File: config.mk
export PLATFORM = asap7
export DESIGN_NAME = spi_reg_bridge_flat
export DESIGN_NICKNAME = d
export VERILOG_FILES = /design/src/rtl/spi_pkg.sv /design/src/rtl/spi_reg_bridge_if.sv /design/src/rtl/spi_bus_timer.sv /design/src/rtl/spi_reg_bridge.sv /design/src/flat_wrapper.sv
export SDC_FILE = /design/constraint.sdc
export NUM_CORES = 1
export LEC_CHECK = 0
export BUFFER_PORTS_ARGS = -buffer_cell BUFx2_ASAP7_75t_R
export CORE_MARGIN = 1.2
export CORE_UTILIZATION = 60
export CORNER = BC
export CTS_BUF_LIST = BUFx2_ASAP7_75t_R BUFx4_ASAP7_75t_R BUFx8_ASAP7_75t_R
export DETAILED_ROUTE_END_ITERATION = 7
export GPL_TIMING_DRIVEN = 1
export PLACE_DENSITY = 0.95
export SYNTH_ARGS = -nofsm -noshare
export SYNTH_HDL_FRONTEND = slang
export SYNTH_SLANG_ARGS = --single-unit
File: constraint.sdc
# times in ps, capacitances in fF
create_clock -name clk -period 310 [get_ports clk]
set_input_delay 62 -clock clk [delete_from_list [all_inputs] [get_ports clk]]
set_output_delay 62 -clock clk [all_outputs]
set_load 2 [all_outputs]
File: src/rtl/spi_pkg.sv
// Shared constants for the SPI register bridge: command codes, FSM encodings,
// the read-timeout fill pattern and default bus widths.
package spi_pkg;

    localparam int unsigned ADDR_W_DEF = 20;
    localparam int unsigned DATA_W_DEF = 16;
    localparam int unsigned TO_CYC_DEF = 255;

    localparam logic [3:0] CMD_WRITE = 4'h1;
    localparam logic [3:0] CMD_READ  = 4'h2;

    localparam logic [15:0] RD_TIMEOUT_PATTERN = 16'hDEAD;

    localparam logic [2:0] ST_IDLE    = 3'd0;
    localparam logic [2:0] ST_WR_WAIT = 3'd1;
    localparam logic [2:0] ST_WR_REQ  = 3'd2;
    localparam logic [2:0] ST_RD_REQ  = 3'd3;
    localparam logic [2:0] ST_RD_HOLD = 3'd4;
    localparam logic [2:0] ST_DRAIN   = 3'd5;

endpackage

File: src/rtl/spi_reg_bridge_if.sv
// Single-beat req/ack register bus between the bridge (master) and the
// accelerator register file (slave).
interface spi_reg_bridge_if import spi_pkg::*; #(
    parameter int unsigned ADDR_W = ADDR_W_DEF,
    parameter int unsigned DATA_W = DATA_W_DEF
) ();

    logic              bus_req;
    logic              bus_we;
    logic [ADDR_W-1:0] bus_addr;
    logic [DATA_W-1:0] bus_wdata;
    logic              bus_ack;
    logic [DATA_W-1:0] bus_rdata;

    modport master (
        output bus_req, bus_we, bus_addr, bus_wdata,
        input  bus_ack, bus_rdata
    );

    modport slave (
        input  bus_req, bus_we, bus_addr, bus_wdata,
        output bus_ack, bus_rdata
    );

endinterface

File: src/rtl/spi_bus_timer.sv
// Bus transaction watchdog: load restarts the count, clear stops it, and
// expire_o is high in the cycle the request has been outstanding TO_CYC clocks.
module spi_bus_timer #(
    parameter int unsigned TO_CYC = 255
) (
    input  logic clk,
    input  logic reset_n,
    input  logic load_i,
    input  logic clear_i,
    output logic expire_o
);

    localparam logic [7:0] LAST = 8'(TO_CYC - 1);

    logic [7:0] cnt_q, cnt_d;
    logic       run_q, run_d;

    assign expire_o = run_q && (cnt_q == LAST);

    always_comb begin
        cnt_d = cnt_q;
        run_d = run_q;
        if (load_i) begin
            cnt_d = '0;
            run_d = 1'b1;
        end else if (clear_i) begin
            cnt_d = '0;
            run_d = 1'b0;
        end else if (run_q && !expire_o) begin
            cnt_d = cnt_q + 8'd1;
        end
    end

    always_ff @(posedge clk) begin
        if (!reset_n) begin
            cnt_q <= '0;
            run_q <= 1'b0;
        end else begin
            cnt_q <= cnt_d;
            run_q <= run_d;
        end
    end

endmodule

File: src/rtl/spi_reg_bridge.sv
// Converts spi_data_path header/data pulses into req/ack register-bus beats,
// with address auto-increment, read prefetch, timeout and overrun detection.
module spi_reg_bridge import spi_pkg::*; #(
    parameter int unsigned ADDR_W = ADDR_W_DEF,
    parameter int unsigned DATA_W = DATA_W_DEF,
    parameter int unsigned TO_CYC = TO_CYC_DEF
) (
    input  logic              clk,
    input  logic              reset_n,
    input  logic              cs_n,
    input  logic              address_ready,
    input  logic              data_ready,
    input  logic [ADDR_W-1:0] addr,
    input  logic [3:0]        status,
    input  logic [DATA_W-1:0] wdata,
    output logic [DATA_W-1:0] rdata,
    spi_reg_bridge_if.master  bus,
    output logic              busy,
    output logic [2:0]        err
);

    logic [2:0]        state_q, state_d;
    logic [ADDR_W-1:0] acnt_q, acnt_d;
    logic              req_q, req_d;
    logic              we_q, we_d;
    logic [ADDR_W-1:0] baddr_q, baddr_d;
    logic [DATA_W-1:0] bwdata_q, bwdata_d;
    logic [DATA_W-1:0] rdata_q, rdata_d;
    logic [2:0]        err_q, err_d;
    logic              tmr_load, tmr_clear, tmr_expire;

    spi_bus_timer #(.TO_CYC(TO_CYC)) u_timer (
        .clk      (clk),
        .reset_n  (reset_n),
        .load_i   (tmr_load),
        .clear_i  (tmr_clear),
        .expire_o (tmr_expire)
    );

    always_comb begin
        state_d   = state_q;
        acnt_d    = acnt_q;
        req_d     = req_q;
        we_d      = we_q;
        baddr_d   = baddr_q;
        bwdata_d  = bwdata_q;
        rdata_d   = rdata_q;
        err_d     = err_q;
        tmr_load  = 1'b0;
        tmr_clear = 1'b0;
        case (state_q)
            ST_IDLE: begin
                if (address_ready) begin
                    acnt_d = addr;
                    err_d  = '0;
                    if (status == CMD_WRITE) begin
                        state_d = ST_WR_WAIT;
                    end else if (status == CMD_READ) begin
                        req_d    = 1'b1;
                        we_d     = 1'b0;
                        baddr_d  = addr;
                        tmr_load = 1'b1;
                        state_d  = ST_RD_REQ;
                    end else begin
                        err_d[0] = 1'b1;
                    end
                end
            end
            ST_WR_WAIT: begin
                if (cs_n) begin
                    state_d = ST_IDLE;
                end else if (data_ready) begin
                    bwdata_d = wdata;
                    baddr_d  = acnt_q;
                    we_d     = 1'b1;
                    req_d    = 1'b1;
                    tmr_load = 1'b1;
                    state_d  = ST_WR_REQ;
                end
            end
            ST_RD_HOLD: begin
                if (cs_n) begin
                    state_d = ST_IDLE;
                end else if (data_ready) begin
                    baddr_d  = acnt_q;
                    we_d     = 1'b0;
                    req_d    = 1'b1;
                    tmr_load = 1'b1;
                    state_d  = ST_RD_REQ;
                end
            end
            ST_WR_REQ, ST_RD_REQ, ST_DRAIN: begin
                // One completion path for both directions; ack beats a same-cycle expiry.
                if (bus.bus_ack || tmr_expire) begin
                    req_d     = 1'b0;
                    tmr_clear = 1'b1;
                    acnt_d    = acnt_q + ADDR_W'(1);
                    if (!bus.bus_ack) begin
                        err_d[1] = 1'b1;
                    end
                    if (!we_q) begin
                        rdata_d = bus.bus_ack ? bus.bus_rdata : DATA_W'(RD_TIMEOUT_PATTERN);
                    end
                    if (state_q == ST_DRAIN) begin
                        state_d = ST_IDLE;
                    end else begin
                        state_d = we_q ? ST_WR_WAIT : ST_RD_HOLD;
                    end
                end else if (cs_n) begin
                    state_d = ST_DRAIN;
                end
                if (data_ready && (state_q != ST_DRAIN)) begin
                    err_d[2] = 1'b1;
                end
            end
            default: begin
                state_d = ST_IDLE;
            end
        endcase
    end

    always_ff @(posedge clk) begin
        if (!reset_n) begin
            state_q  <= ST_IDLE;
            acnt_q   <= '0;
            req_q    <= 1'b0;
            we_q     <= 1'b0;
            baddr_q  <= '0;
            bwdata_q <= '0;
            rdata_q  <= '0;
            err_q    <= '0;
        end else begin
            state_q  <= state_d;
            acnt_q   <= acnt_d;
            req_q    <= req_d;
            we_q     <= we_d;
            baddr_q  <= baddr_d;
            bwdata_q <= bwdata_d;
            rdata_q  <= rdata_d;
            err_q    <= err_d;
        end
    end

    assign bus.bus_req   = req_q;
    assign bus.bus_we    = we_q;
    assign bus.bus_addr  = baddr_q;
    assign bus.bus_wdata = bwdata_q;
    assign rdata         = rdata_q;
    assign err           = err_q;
    assign busy          = (state_q != ST_IDLE);

endmodule

File: src/flat_wrapper.sv
// flat-port wrapper written by rule: the top's interface ports become plain ports
module spi_reg_bridge_flat import spi_pkg::*;
#(
    parameter int unsigned ADDR_W = ADDR_W_DEF,
    parameter int unsigned DATA_W = DATA_W_DEF,
    parameter int unsigned TO_CYC = TO_CYC_DEF
)
  (clk, reset_n, cs_n, address_ready, data_ready, addr, status, wdata, rdata, busy, err, bus_bus_req, bus_bus_we, bus_bus_addr, bus_bus_wdata, bus_bus_ack, bus_bus_rdata);
  spi_reg_bridge_if #(.ADDR_W(ADDR_W), .DATA_W(DATA_W)) bus_i ();
  input  logic clk;
  input  logic reset_n;
  input  logic cs_n;
  input  logic address_ready;
  input  logic data_ready;
  input  logic [ADDR_W-1:0] addr;
  input  logic [3:0] status;
  input  logic [DATA_W-1:0] wdata;
  output logic [DATA_W-1:0] rdata;
  output logic busy;
  output logic [2:0] err;
  output wire logic [$bits(bus_i.bus_req)-1:0] bus_bus_req;
  output wire logic [$bits(bus_i.bus_we)-1:0] bus_bus_we;
  output wire logic [$bits(bus_i.bus_addr)-1:0] bus_bus_addr;
  output wire logic [$bits(bus_i.bus_wdata)-1:0] bus_bus_wdata;
  input wire logic [$bits(bus_i.bus_ack)-1:0] bus_bus_ack;
  input wire logic [$bits(bus_i.bus_rdata)-1:0] bus_bus_rdata;
  assign bus_bus_req = bus_i.bus_req;
  assign bus_bus_we = bus_i.bus_we;
  assign bus_bus_addr = bus_i.bus_addr;
  assign bus_bus_wdata = bus_i.bus_wdata;
  assign bus_i.bus_ack = bus_bus_ack;
  assign bus_i.bus_rdata = bus_bus_rdata;
  spi_reg_bridge #(.ADDR_W(ADDR_W), .DATA_W(DATA_W), .TO_CYC(TO_CYC)) u_core (.clk(clk), .reset_n(reset_n), .cs_n(cs_n), .address_ready(address_ready), .data_ready(data_ready), .addr(addr), .status(status), .wdata(wdata), .rdata(rdata), .bus(bus_i), .busy(busy), .err(err));
endmodule
==> results of run 1 <==
-- cell usage in the layout, fill, tap and decap left out, drive strengths merged, types with 5 or more instances in the layout --
master and count:
OR3 32, BUF 136, OAI22 5, OA21 10, NAND2 25, DFFHQN 89
OAI21 7, OR2 30, OR4 11, AND2 22, AO21 33, AO22 19
AO32 14, AND3 20, OA211 61, AOI221 9, INV 86, NOR2 23
-- synthesized netlist by cell type, types with 2 or more instances --
| master | instances | area [µm²] |
|---|---|---|
| DFFHQNx1_ASAP7_75t_R | 89 | 26.0 |
| INVx1_ASAP7_75t_R | 80 | 3.50 |
| OA211x2_ASAP7_75t_R | 61 | 7.12 |
| AO21x1_ASAP7_75t_R | 33 | 2.89 |
| BUFx2_ASAP7_75t_R | 30 | 2.19 |
| OR2x2_ASAP7_75t_R | 27 | 2.36 |
| NAND2x1_ASAP7_75t_R | 25 | 2.19 |
| NOR2x1_ASAP7_75t_R | 23 | 2.01 |
| OR3x1_ASAP7_75t_R | 23 | 2.01 |
| AND2x2_ASAP7_75t_R | 22 | 1.92 |
| AND3x1_ASAP7_75t_R | 20 | 1.75 |
| AO22x1_ASAP7_75t_R | 18 | 2.36 |
| AO32x1_ASAP7_75t_R | 14 | 1.63 |
| OA21x2_ASAP7_75t_R | 10 | 1.02 |
| OR4x1_ASAP7_75t_R | 10 | 1.02 |
| AOI221x1_ASAP7_75t_R | 9 | 1.84 |
| OAI21x1_ASAP7_75t_R | 7 | 0.816 |
| OR3x4_ASAP7_75t_R | 7 | 0.919 |
| OAI22x1_ASAP7_75t_R | 5 | 0.729 |
| BUFx3_ASAP7_75t_R | 4 | 0.350 |
| OR5x1_ASAP7_75t_R | 4 | 0.467 |
| AOI21x1_ASAP7_75t_R | 3 | 0.350 |
| BUFx6f_ASAP7_75t_R | 3 | 0.437 |
| OR2x4_ASAP7_75t_R | 3 | 0.350 |
| AOI22x1_ASAP7_75t_R | 2 | 0.292 |
| NAND3x1_ASAP7_75t_R | 2 | 0.321 |
| OR3x2_ASAP7_75t_R | 2 | 0.204 |
| XOR2x2_ASAP7_75t_R | 2 | 0.321 |
-- through the flow --
step,setup WS [ps],power [W],hold WS (ps)
after floorplan,91.8,0.00123,40.8
after global placement,55.0,0.00133,42.0
after detailed placement,50.1,0.00135,43.4
after CTS,48.3,0.00160,29.3
after global routing,38.6,0.00165,26.6
final,44.0,0.00160,30.2
-- sequential cells by signal, indices dropped and copies added (netlist names) --
name,flops
u_core.acnt_q,20
u_core.bus.bus_addr,20
u_core.bus.bus_req,1
u_core.bus.bus_wdata,16
u_core.bus.bus_we,1
u_core.err,3
u_core.rdata,16
u_core.state_q,3
u_core.u_timer.cnt_q,8
u_core.u_timer.run_q,1
-- power breakdown --
| part | leakage (nW) | internal, W | switching (W) |
|---|---|---|---|
| combinational | 34.1 | 0.000319 | 0.000341 |
| sequential | 14.6 | 0.000593 | 0.0000810 |
| clock | 1.30 | 0.0000906 | 0.000178 |
-- cell families (layout without fill, tap and decap cells) --
| group | count (synthesis) | count (layout) | synth area share (%) |
|---|---|---|---|
| AOI/OAI and AO/OA | 165 | 165 | 28.5 |
| buffers and inverters | 119 | 224 | 9.83 |
| xor gates and xnor gates | 3 | 3 | 0.702 |
| and+or+nand+nor | 170 | 170 | 23.1 |
| DFF | 89 | 89 | 37.9 |
-- area by class of cell --
cell class | count | area [µm²]
clock buffers | 9 | 0.919
clock inverters | 7 | 1.18
fillers | 510 | 32.7
inverters | 81 | 3.59
multi-input cells | 338 | 35.8
flip-flops and latches | 89 | 26.0
well taps | 78 | 2.27
repair buffers | 127 | 9.55
-- path summary, 6_finish.rpt --
path,cells past startpoint,from,end,slack (ps)
min reg2reg,1,u_core.acnt_q[3],u_core.acnt_q[3],44
max,5,u_core.u_timer.run_q,u_core.acnt_q[14],44
min,2,wdata[14],u_core.bus.bus_wdata[14],30
max reg2reg,5,u_core.u_timer.run_q,u_core.acnt_q[14],44
-- layer usage --
metal | routed length [µm] | part of all wire [%] | track usage (%) | vias to the layer above
M7 | 0 | 0 | 0 | -
M6 | 0 | 0 | 0 | 0
M5 | 83 | 5.5 | 3.94 | 0
M4 | 210 | 14 | 3.75 | 93
M3 | 689 | 46 | 20.8 | 464
M2 | 521 | 35 | 23.8 | 2822
M1 | - | - | - | 2112
==> load_flow_metrics.sql, run 1 <==
INSERT INTO impl_metrics (metric_group, metric, value, unit) VALUES
('status', 'status', 'complete, no violations', ''),
('timing', 'period_minus_slack', '266', 'ps'),
('final_layout', 'finish.cell_count_without_fillers', '729', ''),
('setup_path', 'cp_cell_instances', 'OR4x1, OR4x2, AO22x2, NAND2x1, AOI221x1', ''),
('timing', 'clock_tree_skew_after_final_layout', '3.88', 'ps'),
('setup_path', 'critical_path.slowest_cell', 'NAND2x1_ASAP7_75t_R', ''),
('setup_path', 'critical_path.top_delay_family', 'simple AND/OR/NAND/NOR gates', ''),
('floorplan', 'num_rows', '39', ''),
('place', 'placed_cell_area', '77.2', 'µm²'),
('timing', 'max-slew-margin-rel', '61.8', '%'),
('cts', 'post_cts_resized', '0', ''),
('setup_path', 'worst-endpoint-required', '355', 'ps'),
('detailed_routing', 'routedWlPerCell', '2.06', 'µm'),
('place', 'placedCellCount', '713', ''),
('detailed_routing', 'detail_route.wirelength', '1510', 'µm'),
('timing', 'period_share', '85.8', '%'),
('power', 'p_per_area', '20200', 'nW/µm²'),
('logic_synthesis', 'synth-async-reset-ratio', '0', '%'),
('final_layout', 'design.final.nets', '708', ''),
('setup_path', 'setup.worst_path.start_class', 'flip-flop', ''),
('timing', 'totalNegativeSetupSlack', '0', 'ps'),
('timing', 'final_max_slew_viol_count', '0', ''),
('logic_synthesis', 'syn_avg_cell_area', '0.125', 'µm²'),
('global_routing', 'grt.total_usage', '10.7', '%'),
('setup_path', 'critical_path_at', '311', 'ps'),
('detailed_routing', 'drt_pre_antenna_iters', '4', ''),
('timing', 'maxClockFrequency', '3760', 'MHz'),
('detailed_routing', 'vias_per_cell', '7.53', ''),
('detailed_routing', 'detailedRoute.firstIterationViolations', '125', ''),
('global_routing', 'grt_first_pass_wirelength', '2380', 'µm'),
('cts', 'clock_latency', '51', 'ps'),
('setup_path', 'end_kind', 'flip-flop', ''),
('logic_synthesis', 'synthCells', '546', ''),
('timing', 'setup_repair_after_global_routing_missed_its_margin', 'false', ''),
('logic_synthesis', 'dominantRegCellSynth', 'DFFHQNx1_ASAP7_75t_R', ''),
('cts', 'clockBufferDepth', '2', ''),
('timing', 'timing_hold_violations_final', '0', ''),
('global_routing', 'via_count_of_the_first_global_routing_pass', '5099', ''),
('floorplan', 'core', '112', 'µm²'),
('floorplan', 'floorplan.die_area', '171', 'µm²'),
('floorplan', 'die_width', '13.1', 'µm'),
('global_routing', 'grt_start_max_net_pins', '78', ''),
('floorplan', 'top_level_ports', '120', ''),
('detailed_routing', 'drc', '0', ''),
('final_layout', 'post_route_cells_drive_above_1_share', '43.3', '%'),
('final_layout', 'final_core_utilization', '70.8', '%'),
('final_layout', 'areaGrowthSynthToFinish', '15.7', '%'),
('final_layout', 'antennaDiodeCount', '0', ''),
('cts', 'cts.root.buffer_cell', 'BUFx4_ASAP7_75t_R', ''),
('timing', 'finalSetupViolations', '0', ''),
('logic_synthesis', 'post_synth_design_cell_area', '68.5', 'µm²'),
('power', 'total_leakage_power', '50.0', 'nW'),
('place', 'port-buffer-count', '119', ''),
('global_routing', 'overflow_after_grt', '0', ''),
('setup_path', 'path_class', 'flip-flop to flip-flop', ''),
('place', 'post_detailed_placement_half_perimeter_wirelength', '1130', 'µm'),
('cts', 'cts-buffers-inserted', '9', ''),
('cts', 'h_tree_depth', '3', ''),
('logic_synthesis', 'postSynthNetCount', '608', ''),
('setup_path', 'cp_slowest_stage_delay', '57', 'ps'),
('setup_path', 'cp_max_fo', '23', ''),
('timing', 'timing_worst_slew_pin_value', '122', 'ps'),
('flow_run', 'maxCapViolCount', '0', ''),
('floorplan', 'die_y', '13.1', 'µm'),
('floorplan', 'floorplan.initialDensity', '61.1', '%'),
('cts', 'ctsHoldBuffers', '0', ''),
('cts', 'tritoncts', 'built', ''),
('logic_synthesis', 'synth.ff_latch_count', '89', ''),
('worst_hold_path', 'hold_path.class', 'input port to flip-flop', ''),
('detailed_routing', 'postRouteAntennaNets', '0', ''),
('setup_path', 'number_of_buffers_and_inverters_on_the_critical_path', '0', ''),
('cts', 'numClockSinks', '89', ''),
('final_layout', 'design_area', '79.3', 'µm²'),
('place', 'gpl.final_weighted_congestion', '0.591', ''),
('power', 'ir_worst_vdd', '9.37', 'mV'),
('cts', 'post-cts-setup-buffers', '0', ''),
('logic_synthesis', 'synthesis.yosys.warnings', '1', ''),
('logic_synthesis', 'synthDistinctLibCells', '36', ''),
('logic_synthesis', 'yosysSeqAreaShare', '37.9', '%'),
('detailed_routing', 'routed-via-count', '5491', ''),
('cts', 'cts.reportedPaths.clkPinSlew', '22', 'ps');
Note: power is estimated with default switching activity, not from simulation.
==> inputs of run 2 (changes only) <==
CAP_MARGIN = 15   (was not set)
CORE_ASPECT_RATIO = 1.25   (was not set)
CORE_UTILIZATION = 55   (was 60)
PLACE_DENSITY = 0.89   (was 0.95)
==> load_flow_metrics.sql, run 2 (synthesis results as in run 1) <==
INSERT INTO impl_metrics (metric_group, metric, value, unit) VALUES
('status', 'status', 'complete, no violations', ''),
('cts', 'tritoncts', 'built', ''),
('cts', 'post_cts_resized', '0', ''),
('floorplan', 'die_width', '12.4', 'µm'),
('worst_hold_path', 'hold_path_startpoint', 'wdata[15]', ''),
('setup_path', 'r2r_slack', '47', 'ps'),
('timing', 'period_minus_slack', '280', 'ps'),
('cts', 'clockBufferDepth', '2', ''),
('detailed_routing', 'vias_per_cell', '7.25', ''),
('setup_path', 'path_class', 'flip-flop to primary output', ''),
('cts', 'cts.root.buffer_cell', 'BUFx4_ASAP7_75t_R', ''),
('power', 'p_total', '0.00157', 'W'),
('timing', 'maxClockFrequency', '3570', 'MHz'),
('global_routing', 'grt_start_max_net_pins', '49', ''),
('floorplan', 'die_y', '14.9', 'µm'),
('cts', 'cts.reportedPaths.clkPinSlew', '20', 'ps'),
('cts', 'h_tree_depth', '3', ''),
('timing', 'max-slew-margin-rel', '60.4', '%'),
('timing', 'timing.final.ws_setup', '29.8', 'ps'),
('setup_path', 'cp_slowest_stage_delay', '59', 'ps'),
('final_layout', 'areaGrowthSynthToFinish', '15.1', '%'),
('floorplan', 'floorplan.die_area', '184', 'µm²'),
('place', 'preCtsSetupSlack', '52.2', 'ps'),
('place', 'gpl.final_weighted_congestion', '0.599', ''),
('power', 'p_per_area', '19900', 'nW/µm²'),
('global_routing', 'overflow_after_grt', '0', ''),
('detailed_routing', 'detail_route.wirelength', '1480', 'µm'),
('floorplan', 'top_level_ports', '120', ''),
('cts', 'numClockSinks', '89', ''),
('detailed_routing', 'detailedRoute.firstIterationViolations', '155', ''),
('final_layout', 'post_route_cells_drive_above_1_share', '43.1', '%'),
('setup_path', 'critical_path.slowest_cell', 'DFFHQNx1_ASAP7_75t_R', ''),
('timing', 'timing_worst_slew_pin_value', '127', 'ps'),
('detailed_routing', 'drt-m2-wl', '519', 'µm'),
('flow_run', 'maxCapViolCount', '0', ''),
('final_layout', 'design.final.nets', '707', ''),
('place', 'port-buffer-count', '119', ''),
('setup_path', 'setup.worst_path.start_class', 'flip-flop', ''),
('timing', 'timing_hold_violations_final', '0', ''),
('final_layout', 'antennaDiodeCount', '0', ''),
('setup_path', 'critical_path_at', '218', 'ps'),
('setup_path', 'reg2reg_from', 'u_core.u_timer.run_q', ''),
('detailed_routing', 'routed-via-count', '5361', ''),
('setup_path', 'critical_path.top_delay_family', 'buffers and inverters', ''),
('setup_path', 'cp_max_fo', '37', ''),
('setup_path', 'number_of_buffers_and_inverters_on_the_critical_path', '3', ''),
('timing', 'period_share', '90.4', '%'),
('power', 'total_leakage_power', '49.7', 'nW'),
('cts', 'cts-buffers-inserted', '9', ''),
('detailed_routing', 'routed-wl-m4', '166', 'µm'),
('setup_path', 'cp_cell_instances', 'AND3x1, BUFx6f, INVx1, BUFx2', ''),
('detailed_routing', 'routedWlPerCell', '2.01', 'µm'),
('timing', 'final_max_slew_viol_count', '0', ''),
('global_routing', 'grt_first_pass_wirelength', '2380', 'µm'),
('detailed_routing', 'drt_pre_antenna_iters', '4', ''),
('setup_path', 'number_of_cells_on_the_worst_reg_to_reg_path', '5', ''),
('timing', 'totalNegativeSetupSlack', '0', 'ps'),
('cts', 'clock_latency', '48', 'ps'),
('timing', 'setup_repair_after_global_routing_missed_its_margin', 'false', ''),
('detailed_routing', 'm3_length', '707', 'µm'),
('floorplan', 'num_rows', '45', ''),
('worst_hold_path', 'hold_path.class', 'input port to flip-flop', ''),
('detailed_routing', 'drc', '0', ''),
('place', 'post_detailed_placement_half_perimeter_wirelength', '1130', 'µm'),
('final_layout', 'layout_commonest_cell', 'BUFx2_ASAP7_75t_R', ''),
('final_layout', 'mostFrequentLayoutCells', 'BUFx2_ASAP7_75t_R, DFFHQNx1_ASAP7_75t_R, INVx1_ASAP7_75t_R, OA211x2_ASAP7_75t_R, AO21x1_ASAP7_75t_R', ''),
('final_layout', 'final_core_utilization', '65.3', '%'),
('setup_path', 'timing.rr.end', 'u_core.acnt_q[3]', ''),
('global_routing', 'via_count_of_the_first_global_routing_pass', '5042', ''),
('detailed_routing', 'postRouteAntennaNets', '0', ''),
('timing', 'clock_tree_skew_after_final_layout', '3.56', 'ps'),
('setup_path', 'worst-endpoint-required', '248', 'ps'),
('timing', 'finalSetupViolations', '0', ''),
('power', 'ir_worst_vdd', '6.35', 'mV'),
('worst_hold_path', 'holdPathStages', '2', ''),
('floorplan', 'core', '121', 'µm²'),
('cts', 'post-cts-setup-buffers', '0', ''),
('worst_hold_path', 'hold_end', 'u_core.bus.bus_wdata[15]', ''),
('cts', 'ctsHoldBuffers', '0', ''),
('floorplan', 'floorplan.initialDensity', '56.7', '%'),
('setup_path', 'end_kind', 'primary output', ''),
('global_routing', 'grt.total_usage', '9.65', '%');
run 2: cell types whose count changed in the layout (fill, tap and decap cells not counted):
cell                      delta
BUFx3_ASAP7_75t_R            -1
INVx6_ASAP7_75t_R            -1
INVx5_ASAP7_75t_R            -1
INVx3_ASAP7_75t_R            +1
CKINVDCx6p67_ASAP7_75t_R     -1
BUFx2_ASAP7_75t_R            +2
CKINVDCx5p33_ASAP7_75t_R     -1
run 2: worst max-delay path by stage:
stage | from | end | depth (start not counted)
final | u_core.state_q[2] | busy | 4
after floorplan | u_core.u_timer.run_q | u_core.rdata[10] | 6
after CTS | u_core.state_q[2] | busy | 4
after global routing | u_core.state_q[2] | busy | 4
after detailed placement | u_core.u_timer.run_q | u_core.acnt_q[15] | 5
after global placement | u_core.u_timer.run_q | u_core.acnt_q[1] | 5
run 2: per-layer routing:
layer	global-route usage (%)	share of wire (%)
M7	0	0
M6	0	0
M5	4.13	6.0
M4	2.61	11
M3	19.0	48
M2	21.3	35
run 2: through the flow:
stage               hold slack (ps)  area [µm²]  std cells
floorplan                      40.8        68.5        546
global placement               42.0        77.4        724
detailed placement             43.3        77.4        724
CTS                            31.1        78.9        739
global route                   29.7        78.9        739
finish                         31.7        78.9        739
run 2: worst register-to-register path: stages, from the launching register on:
cell and delay, ps:
DFFHQNx1_ASAP7_75t_R 52, OR4x1_ASAP7_75t_R 29, OR4x2_ASAP7_75t_R 40, AO22x2_ASAP7_75t_R 42, NAND2x1_ASAP7_75t_R 59, AOI221x1_ASAP7_75t_R 35
run 2: layout make-up:
class | instances | area, µm²
Tap cell | 90 | 2.62
Multi-Input combinational cell | 338 | 35.8
Sequential cell | 89 | 26.0
Fill cell | 621 | 41.9
Clock buffer | 11 | 1.06
Inverter | 81 | 3.59
Timing Repair Buffer | 126 | 9.46
Clock inverter | 4 | 0.365
run 2: where the power goes:
group,leakage [nW],switching (W),internal [W]
Combinational,34.0,0.000338,0.000320
Clock,1.05,0.000151,0.0000870
Sequential,14.6,0.0000807,0.000594
Total,49.7,0.000570,0.00100
